$ cat src/rtl/uart_pkg.sv
// Shared definitions for the UART blocks: byte width and transmit-launch FSM encoding.
package uart_pkg;

    localparam int DATA_W = 8;

    typedef enum logic [1:0] {
        IDLE    = 2'd0,
        LAUNCH  = 2'd1,
        WAIT_HI = 2'd2,
        WAIT_LO = 2'd3
    } tx_state_t;

    function automatic int cnt_width(input int depth);
        return $clog2(depth) + 1;
    endfunction

endpackage

$ cat src/rtl/sync_fifo.sv
// Synchronous FIFO: storage array, wrapping pointers and registered full/empty/count flags.
module sync_fifo #(
    parameter int DEPTH = 16,
    parameter int WIDTH = 8
) (
    input  logic                   clock,
    input  logic                   reset,
    input  logic                   flush,
    input  logic                   wr_en,
    input  logic [WIDTH-1:0]       wr_data,
    input  logic                   rd_en,
    output logic [WIDTH-1:0]       rd_data,
    output logic                   full,
    output logic                   empty,
    output logic [$clog2(DEPTH):0] count,
    output logic                   overflow
);

    localparam int AW = $clog2(DEPTH);
    localparam int CW = AW + 1;
    localparam logic [CW-1:0] CNT_FULL = CW'(DEPTH);
    localparam logic [CW-1:0] CNT_ONE  = CW'(1);
    localparam logic [AW-1:0] PTR_ONE  = AW'(1);

    logic [WIDTH-1:0] mem [DEPTH];
    logic [AW-1:0]    wr_ptr;
    logic [AW-1:0]    rd_ptr;
    logic             push;
    logic             pop;
    logic [CW-1:0]    count_next;

    // full/empty come from the registered state, so a pop cannot make room for a same-edge write
    assign push = wr_en && !full && !flush;
    assign pop  = rd_en && !empty && !flush;

    assign rd_data = mem[rd_ptr];

    always_comb begin
        count_next = count;
        if (push && !pop) begin
            count_next = count + CNT_ONE;
        end else if (pop && !push) begin
            count_next = count - CNT_ONE;
        end
    end

    always_ff @(posedge clock) begin
        if (push) begin
            mem[wr_ptr] <= wr_data;
        end
    end

    always_ff @(posedge clock) begin
        if (reset || flush) begin
            wr_ptr   <= '0;
            rd_ptr   <= '0;
            count    <= '0;
            empty    <= 1'b1;
            full     <= 1'b0;
            overflow <= 1'b0;
        end else begin
            if (push) begin
                wr_ptr <= wr_ptr + PTR_ONE;
            end
            if (pop) begin
                rd_ptr <= rd_ptr + PTR_ONE;
            end
            count    <= count_next;
            full     <= (count_next == CNT_FULL);
            empty    <= (count_next == '0);
            overflow <= wr_en && full;
        end
    end

endmodule

$ cat src/rtl/uart_tx_fifo.sv
// Transmit queue in front of the UART: buffers host bytes and launches one frame at a time.
//
// state   | meaning
// --------+-------------------------------------------------------------
// IDLE    | waiting for a queued byte and a quiet transmitter
// LAUNCH  | uart_start high for one cycle, uart_data holds the popped byte
// WAIT_HI | waiting up to BUSY_WAIT cycles for uart_busy to rise
// WAIT_LO | frame in progress, waiting for uart_busy to fall
module uart_tx_fifo
    import uart_pkg::*;
#(
    parameter int DEPTH     = 16,
    parameter int BUSY_WAIT = 4
) (
    input  logic                   clock,
    input  logic                   reset,
    input  logic                   wr_en,
    input  logic [DATA_W-1:0]      wr_data,
    input  logic                   flush,
    input  logic                   uart_busy,
    output logic                   full,
    output logic                   empty,
    output logic [$clog2(DEPTH):0] count,
    output logic                   overflow,
    output logic                   uart_start,
    output logic [DATA_W-1:0]      uart_data
);

    localparam int TW = $clog2(BUSY_WAIT + 1);
    localparam logic [TW-1:0] TIMER_LOAD = TW'(BUSY_WAIT - 1);
    localparam logic [TW-1:0] TIMER_ONE  = TW'(1);

    tx_state_t         state;
    tx_state_t         state_next;
    logic [TW-1:0]     timer;
    logic [TW-1:0]     timer_next;
    logic              pop;
    logic [DATA_W-1:0] head;

    sync_fifo #(
        .DEPTH (DEPTH),
        .WIDTH (DATA_W)
    ) u_fifo (
        .clock    (clock),
        .reset    (reset),
        .flush    (flush),
        .wr_en    (wr_en),
        .wr_data  (wr_data),
        .rd_en    (pop),
        .rd_data  (head),
        .full     (full),
        .empty    (empty),
        .count    (count),
        .overflow (overflow)
    );

    always_comb begin
        state_next = state;
        timer_next = timer;
        pop        = 1'b0;
        case (state)
            IDLE: begin
                if (!empty && !uart_busy && !flush) begin
                    pop        = 1'b1;
                    state_next = LAUNCH;
                end
            end
            LAUNCH: begin
                state_next = WAIT_HI;
                timer_next = TIMER_LOAD;
            end
            WAIT_HI: begin
                // a transmitter that never raises busy is assumed to have sent the byte
                if (uart_busy) begin
                    state_next = WAIT_LO;
                end else if (timer == '0) begin
                    state_next = IDLE;
                end else begin
                    timer_next = timer - TIMER_ONE;
                end
            end
            WAIT_LO: begin
                if (!uart_busy) begin
                    state_next = IDLE;
                end
            end
            default: begin
                state_next = IDLE;
            end
        endcase
    end

    always_ff @(posedge clock) begin
        if (reset) begin
            state     <= IDLE;
            timer     <= '0;
            uart_data <= '0;
        end else begin
            state <= state_next;
            timer <= timer_next;
            if (pop) begin
                uart_data <= head;
            end
        end
    end

    assign uart_start = (state == LAUNCH);

endmodule
$ cat config.mk
export PLATFORM = asap7
export DESIGN_NAME = uart_tx_fifo
export DESIGN_NICKNAME = d
export VERILOG_FILES = /design/src/rtl/uart_pkg.sv /design/src/rtl/sync_fifo.sv /design/src/rtl/uart_tx_fifo.sv
export SDC_FILE = /design/constraint.sdc
export NUM_CORES = 1
export LEC_CHECK = 0
export BUFFER_PORTS_ARGS = -buffer_cell BUFx2_ASAP7_75t_R
export CORE_ASPECT_RATIO = 1.4
export CORE_UTILIZATION = 63
export CORNER = TC
export DETAILED_ROUTE_END_ITERATION = 10
export HOLD_SLACK_MARGIN = 10.0
export PLACE_DENSITY = 0.83
export SYNTH_ARGS = -nofsm -noshare
export SYNTH_HDL_FRONTEND = slang
export SYNTH_SLANG_ARGS = --single-unit
$ cat constraint.sdc
# times in ps, capacitances in fF
create_clock -name clock -period 790 [get_ports clock]
set_clock_uncertainty 5 [all_clocks]
set_input_delay 237 -clock clock [delete_from_list [all_inputs] [get_ports clock]]
set_output_delay 237 -clock clock [all_outputs]
set_load 10 [all_outputs]
==> results of run 1 <==
sequential cells by signal, indices dropped and copies added, names as in the netlist:
register,cells
u_fifo.overflow,1
state,2
u_fifo.wr_ptr,4
u_fifo.full,1
u_fifo.empty,1
uart_data,8
u_fifo.count,5
timer,3
u_fifo.mem,128
u_fifo.rd_ptr,4
worst paths after layout:
path         cells past startpoint                        end  slack, ps
max                              3                 uart_start        290
min                              1      timer[2]$_SDFFE_PP0P_         48
max reg2reg                      6  uart_data[2]$_SDFFE_PP0P_        325
min reg2reg                      1      timer[2]$_SDFFE_PP0P_         48
critical path: stages, from the launching register on:
cell and delay (ps):
DFFHQNx1 67, INVx1 39, AND2x2 30, BUFx2 36
Yosys cell counts, drive strengths merged (5+ instances only):
library cell / n / area [um2]
DFFHQN: 157 / 45.8
AO21: 132 / 11.5
AND2: 86 / 7.52
OA21: 86 / 8.78
NAND2: 83 / 7.26
BUF: 63 / 5.15
NOR2: 63 / 5.57
INV: 30 / 1.36
AO221: 17 / 2.48
AND3: 16 / 1.40
OR2: 11 / 0.962
OAI21: 10 / 1.17
AO22: 8 / 1.05
OA33: 8 / 1.17
XNOR2: 8 / 1.28
OR4: 5 / 0.525
per-layer routing:
layer	vias up	share of wire [%]	routed length, um
M3	445	53	1100
M4	52	8.8	182
M2	3877	35	731
M5	0	2.4	49
M1	2730	-	-
M7	-	0	0
M6	0	0	0
cell type report:
| class | count | area share (%) |
|---|---|---|
| Clock inverter | 7 | 0.506 |
| Timing Repair Buffer | 30 | 1.96 |
| Tap cell | 112 | 2.91 |
| Clock buffer | 23 | 4.31 |
| Multi-Input combinational cell | 561 | 48.4 |
| Sequential cell | 157 | 40.7 |
| Inverter | 30 | 1.22 |
report_power, final:
group          total, mW  internal [mW]  switching [mW]
sequential         0.258          0.251         0.00716
clock              0.222          0.132          0.0907
combinational     0.0416         0.0224          0.0191
total              0.522          0.405           0.117
cells by family (layout without fill, tap and decap cells):
family / count (synthesis) / count (layout) / synth area share [%]
XOR/XNOR: 9 / 9 / 1.35
AO/OA/AOI/OAI: 270 / 270 / 25.8
AND/OR/NAND/NOR: 282 / 282 / 23.8
flip-flops: 157 / 157 / 42.9
buffers and inverters: 93 / 90 / 6.10
stage by stage:
| step | area [um2] | util [%] |
|---|---|---|
| final | 112 | 67.8 |
| after floorplan | 107 | - |
| after CTS | 112 | 67.8 |
| after global placement | 107 | 64.5 |
| after global routing | 112 | 67.8 |
| after detailed placement | 107 | 64.5 |
cell usage in the layout, fill, tap and decap left out, types with 10 or more instances in the layout:
cell type	n
DFFHQNx1	156
OA21x2	86
BUFx10	18
AO21x1	132
AND2x2	86
INVx1	28
AO221x1	17
OR2x2	11
NAND2x1	83
BUFx2	30
AND3x1	16
NOR2x1	62
OAI21x1	10
==> results.txt, run 1 <==
htree depth: 4
crit path from: state[0]$_SDFFE_PP0P_
CP Capture Type: output port
Post-layout nets: 810
max cap viols: 0
hpwl dp: 1370 um
Fillers: 816
Fin Hold WS: 48.4 ps
die height: 17.4 um
Unique masters post-synth: 33
fin crit share: 63.3%
Post-CTS Hold Fix Bufs: 0
clock slew at reported path FFs: 16 ps
Non-Filler Instances: 920
Via Count: 7104
# DRC: 0
RSZ-0062 raised after global routing: no
HP Class: reg -> reg
Gate Count Post-Synth: 811
ys async rst share: 0%
Vias/cell: 7.72
gpl congestion: 0.565
worst path arrival time: 258 ps
CTS sink count: 157
DRT Pass-1 Iters: 4
Area Overhead vs Synth: 5.40%
VDD IR max: 0.00362 V
Pwr Total: 522 uW
Hold Fails Final Rpt: 0
vias in the first global route: 6623
max_slew headroom: 16.1%
Slew Viols, Final: 0
CTS tree: built
CP Launch Type: register
row count: 56
syn avg cell area: 0.131 um2
post_cts resized: 0
Initial Utilization: 64.3%
M2 Track Usage GR: 24.9%
post-CTS setup buffers: 0
R2R Path Start: u_fifo.rd_ptr[0]$_SDFFE_PP0P_
hold path start: timer[2]$_SDFFE_PP0P_
area of the die: 226 um2
share of layout cells above drive strength 1: 33.4%
I/O Buffers: 29
mapped cell area: 107 um2
Inserted Diodes: 0
Final ANT Viol Nets: 0
total wire length: 2060 um
Clock Latency Late Sink: 85 ps
I/O Pins: 30
Initial DRC Count: 219
Final WS setup: 290 ps
ys flop type: DFFHQNx1
DR WL/cell: 2.24 um
GR Layer Usage M4: 2.90%
final setup fails: 0
TNS Setup: 0 ps
Setup WS pre-CTS: 288 ps
Crit Path Max Fanout: 7
Synth Net Count: 824
GR Overflow Total: 0
fmax: 2000 MHz
M3 track demand over resource: 24.7%
CTS Buffer Depth: 2
dpl cells: 890
area of the multi-input gates: 54.3 um2
crit path time final: 500 ps
largest net degree at the start of global routing: 69
Pwr Density: 4640 mW/mm2
Crit Path Class: reg -> out
CORE AREA: 166 um2
Total Routing Usage GR: 11.4%
Sequential Area: 45.8 um2
Num CTS Buffers: 17
status: finished, final reports clean
worst slew pin tran: 268 ps
Lkg Pwr: 113 nW
register area share after synthesis: 42.9%
YS warnings: 1
Synth Register Bits: 157
die width: 13.0 um
Critical Path RT: 548 ps
CTS Root Cell: BUFx4
first-pass GRT wire length: 3300 um
gr busiest metal: M2
Note: power is estimated with default switching activity, not from simulation.
==> run 2, diff against run 1 <==
--- a/config.mk
+++ b/config.mk
@@ -7,11 +7,11 @@
 export LEC_CHECK = 0
 export BUFFER_PORTS_ARGS = -buffer_cell BUFx2_ASAP7_75t_R
 export CORE_ASPECT_RATIO = 1.4
-export CORE_UTILIZATION = 63
+export CORE_UTILIZATION = 56
 export CORNER = TC
 export DETAILED_ROUTE_END_ITERATION = 10
 export HOLD_SLACK_MARGIN = 10.0
-export PLACE_DENSITY = 0.83
+export PLACE_DENSITY = 0.78
 export SYNTH_ARGS = -nofsm -noshare
 export SYNTH_HDL_FRONTEND = slang
 export SYNTH_SLANG_ARGS = --single-unit
==> constraint.sdc (replaced) <==
# times in ps, capacitances in fF
create_clock -name clock -period 450 [get_ports clock]
set_clock_uncertainty 5 [all_clocks]
set_input_delay 135 -clock clock [delete_from_list [all_inputs] [get_ports clock]]
set_output_delay 135 -clock clock [all_outputs]
set_load 10 [all_outputs]
==> results.txt, run 2 (synthesis gave the netlist of run 1 again) <==
fmax: 2510 MHz
Area Overhead vs Synth: 6.60%
Initial DRC Count: 128
VDD IR max: 0.00290 V
status: finished, final reports clean
CP Launch Type: register
Via Count: 7046
I/O Pins: 30
final setup fails: 0
clock network power share: 43.6%
CTS sink count: 157
Reg with most FFs: u_fifo.mem
area of the die: 250 um2
internal power: 717 uW
clock slew at reported path FFs: 16 ps
Total Routing Usage GR: 10.1%
htree depth: 4
Inserted Diodes: 0
Critical Path RT: 310 ps
hpwl dp: 1370 um
crit path time final: 399 ps
CTS Buffer Depth: 2
Pwr Total: 930 uW
Comb pwr share: 7.8%
worst slew pin tran: 238 ps
TNS Setup: 0 ps
post-CTS setup buffers: 0
Crit Path Max Fanout: 7
die width: 13.7 um
Register-to-Register Path Depth: 5
# DRC: 0
post_cts resized: 0
most frequent cells in the layout: DFFHQNx1, AO21x1, AND2x2, OA21x2, NAND2x1
die height: 18.3 um
vias in the first global route: 6434
largest registers: u_fifo.mem x128, uart_data x8, u_fifo.count x5
GR Overflow Total: 0
share of layout cells above drive strength 1: 34.1%
Post-layout nets: 816
first-pass GRT wire length: 3220 um
max_slew headroom: 25.6%
fin crit share: 88.6%
Crit Path Class: reg -> out
Non-Filler Instances: 936
CTS tree: built
CP Capture Type: output port
largest net degree at the start of global routing: 68
Util after Layout: 60.4%
Num CTS Buffers: 17
I/O Buffers: 29
Final ANT Viol Nets: 0
Fin Hold WS: 49.7 ps
max cap viols: 0
Sw Pwr: 213 uW
dpl cells: 904
hold path depth: 1
Lkg Pwr: 115 nW
Hold Fails Final Rpt: 0
CORE AREA: 188 um2
RSZ-0062 raised after global routing: no
Post-CTS Hold Fix Bufs: 0
Pwr Density: 8180 mW/mm2
gpl congestion: 0.589
worst path arrival time: 259 ps
most common cell after layout, fill and taps aside: DFFHQNx1
total wire length: 2030 um
sw frac: 22.9%
Largest register FFs: 128
Initial Utilization: 56.7%
CTS Root Cell: BUFx4
share of power burned in registers: 48.6%
Vias/cell: 7.53
Clock Latency Late Sink: 85 ps
row count: 60
HP Class: reg -> reg
Slew Viols, Final: 0
DRT Pass-1 Iters: 5
DR WL/cell: 2.17 um
[run 2: changes by cell type in the layout (fill, tap and decap cells not counted)]
cell,change
BUFx3,+6
BUFx4f,+1
CKINVDCx5p33,+1
INVx3,-2
INVx6,+2
[run 2: layout make-up]
cell class | count | area (um2)
sequential | 157 | 45.8
multi-input combinational | 561 | 54.3
timing repair buffer | 36 | 2.73
tap | 120 | 3.50
fill | 922 | 74.4
inverter | 30 | 1.37
clock buffer | 24 | 4.96
clock inverter | 8 | 0.977
[run 2: layer usage]
layer	GRT usage, %	vias up	wire length [um]
M7	0	-	0
M6	0	0	0
M5	2.84	0	45
M4	1.94	32	161
M3	21.6	391	1070
M2	22.7	3879	754
M1	-	2744	-
[run 2: worst paths after layout]
check                                 from                         to  slack, ps
max                  state[0]$_SDFFE_PP0P_                 uart_start         51
min                  timer[2]$_SDFFE_PP0P_      timer[2]$_SDFFE_PP0P_         50
max reg2reg  u_fifo.rd_ptr[1]$_SDFFE_PP0P_  uart_data[0]$_SDFFE_PP0P_        114
min reg2reg          timer[2]$_SDFFE_PP0P_      timer[2]$_SDFFE_PP0P_         50
[run 2: stage by stage]
stage	setup slack, ps	area, um2
after detailed placement	50.8	108
final	51.1	114
after CTS	50.6	114
after global placement	56.4	108
after floorplan	87.7	107
after global routing	41.3	114
[run 2: worst max-delay path: stages (launching register included)]
cell,delay (ps)
DFFHQNx1,67
INVx1,40
AND2x2,30
BUFx2,37
[run 2: power by group through the flow]
stage / logic (mW) / clock network (mW) / registers, mW
floorplan: 0.0646 / 0 / 0.463
global placement: 0.0718 / 0 / 0.465
detailed placement: 0.0726 / 0 / 0.465
CTS: 0.0731 / 0.408 / 0.452
global route: 0.0763 / 0.419 / 0.452
finish: 0.0730 / 0.405 / 0.452
==> run 3, diff against run 2 <==
--- a/config.mk
+++ b/config.mk
@@ -7,11 +7,11 @@
 export LEC_CHECK = 0
 export BUFFER_PORTS_ARGS = -buffer_cell BUFx2_ASAP7_75t_R
 export CORE_ASPECT_RATIO = 1.4
-export CORE_UTILIZATION = 56
+export CORE_UTILIZATION = 62
 export CORNER = TC
 export DETAILED_ROUTE_END_ITERATION = 10
 export HOLD_SLACK_MARGIN = 10.0
-export PLACE_DENSITY = 0.78
+export PLACE_DENSITY = 0.82
 export SYNTH_ARGS = -nofsm -noshare
 export SYNTH_HDL_FRONTEND = slang
 export SYNTH_SLANG_ARGS = --single-unit
==> constraint.sdc (replaced) <==
# times in ps, capacitances in fF
create_clock -name clock -period 390 [get_ports clock]
set_clock_uncertainty 5 [all_clocks]
set_input_delay 117 -clock clock [delete_from_list [all_inputs] [get_ports clock]]
set_output_delay 117 -clock clock [all_outputs]
set_load 10 [all_outputs]
==> results.txt, run 3 (synthesis gave the netlist of run 1 again) <==
status: finished, final reports clean
DR WL/cell: 2.18 um
Initial Utilization: 62.9%
CTS Root Cell: BUFx4
routed wl M4: 216 um
first-pass GRT wire length: 3250 um
Worst path slowest cell: DFFHQNx1
Largest stage delay, worst path: 69 ps
Initial DRC Count: 180
clock slew at reported path FFs: 16 ps
I/O Pins: 30
Crit Path Class: reg -> out
most frequent cells in the layout: DFFHQNx1, AO21x1, AND2x2, OA21x2, NAND2x1
vias in the first global route: 6530
Util after Layout: 68.0%
RSZ-0062 raised after global routing: no
HP Class: reg -> reg
share of layout cells above drive strength 1: 35.1%
area of the die: 229 um2
CP Capture Type: output port
total wire length: 2060 um
CTS tree: built
VDD IR max: 0.00635 V
Pwr Density: 9620 mW/mm2
post-layout instance area: 115 um2
hpwl dp: 1400 um
row count: 57
I/O Buffers: 29
routed wl M3: 1090 um
Total Routing Usage GR: 11.2%
Num CTS Buffers: 17
CTS sink count: 157
DRT Pass-1 Iters: 5
max cap viols: 0
die width: 13.1 um
Via Count: 7062
hold path start: timer[2]$_SDFFE_PP0P_
worst slew pin tran: 147 ps
final setup fails: 0
Clock Latency Late Sink: 85 ps
CTS Buffer Depth: 2
hold path depth: 1
GR Overflow Total: 0
post_cts resized: 0
CP Cell Sequence: INVx2 > AND2x2 > BUFx2
Post-CTS Hold Fix Bufs: 0
Placement Cell Area: 109 um2
Critical Path RT: 268 ps
Hold Fails Final Rpt: 0
CP Launch Type: register
# DRC: 0
Vias/cell: 7.50
fmax: 2720 MHz
largest net degree at the start of global routing: 68
Slew Viols, Final: 0
Hold EP: timer[2]$_SDFFE_PP0P_
FF-to-FF setup slack: 83 ps
die height: 17.5 um
htree depth: 4
largest registers: u_fifo.mem x128, uart_data x8, u_fifo.count x5
Post-layout nets: 828
Reg with most FFs: u_fifo.mem
Inserted Diodes: 0
R2R Path Start: u_fifo.wr_ptr[3]$_SDFFE_PP0P_
Largest register FFs: 128
Crit Path Max Fanout: 7
WL M2: 697 um
Register-to-Register Path Depth: 5
gpl congestion: 0.583
fin crit share: 94.3%
worst path arrival time: 246 ps
post-CTS setup buffers: 0
crit path time final: 368 ps
Final ANT Viol Nets: 0
Lkg Pwr: 119 nW
R2R Path End: u_fifo.mem[11][2]$_DFFE_PP_
TNS Setup: 0 ps
Area Overhead vs Synth: 8.09%
most common cell after layout, fill and taps aside: DFFHQNx1
max_slew headroom: 54.1%
CORE AREA: 170 um2
-- run 3: cell count changes in the layout (fill, tap and decap cells not counted), sizes merged --
| cell | change |
|---|---|
| BUF | +14 |
| INV | -2 |
-- run 3: routing by layer --
layer,vias to the layer above,global-route usage [%],part of all wire [%]
M1,2768,-,-
M2,3829,24.5,34
M3,418,24.5,53
M4,44,2.89,11
M5,3,2.71,2.3
M6,0,0,0.049
M7,-,0,0
-- run 3: cell type report --
class | instances | area, um2
sequential | 157 | 45.8
timing repair buffer | 48 | 3.95
tap | 114 | 3.32
inverter | 30 | 1.39
clock buffer | 26 | 5.64
multi-input combinational | 561 | 54.3
clock inverter | 6 | 0.816
fill | 798 | 54.3
-- run 3: how the worst max path moves through the flow --
stage                                startpoint                         to  slack (ps)  cells after the start
final                     state[0]$_SDFFE_PP0P_                 uart_start          22                      3
after global routing      state[0]$_SDFFE_PP0P_                 uart_start          13                      3
after CTS                 state[0]$_SDFFE_PP0P_                 uart_start           8                      3
after detailed placement                  flush  uart_data[3]$_SDFFE_PP0P_          32                      6
after global placement                    flush  uart_data[2]$_SDFFE_PP0P_          38                      6
after floorplan                           flush  uart_data[2]$_SDFFE_PP0P_          46                      7
-- run 3: report_power, final --
part / switching [mW] / internal (mW) / leakage [nW]
clock: 0.191 / 0.311 / 9.27
combinational: 0.0391 / 0.0464 / 75.4
sequential: 0.0141 / 0.507 / 33.9
total: 0.244 / 0.864 / 119
-- run 3: worst max-delay path, delay by kind of cell, from the launching register on --
family	cells	cell delay, ps
buffers and inverters	2	66
AND/OR/NAND/NOR	1	26
flip-flops	1	69
-- run 3: per-stage QoR --
| step | instances | hold WS [ps] | worst slack (ps) | total power, mW |
|---|---|---|---|---|
| detailed placement | 910 | 48.0 | 31.6 | 0.621 |
| global placement | 910 | 47.7 | 37.8 | 0.620 |
| floorplan | 811 | 46.1 | 45.7 | 0.608 |
| finish | 942 | 48.4 | 22.3 | 1.11 |
| global route | 942 | 50.7 | 13.2 | 1.13 |
| CTS | 942 | 48.8 | 8.36 | 1.11 |
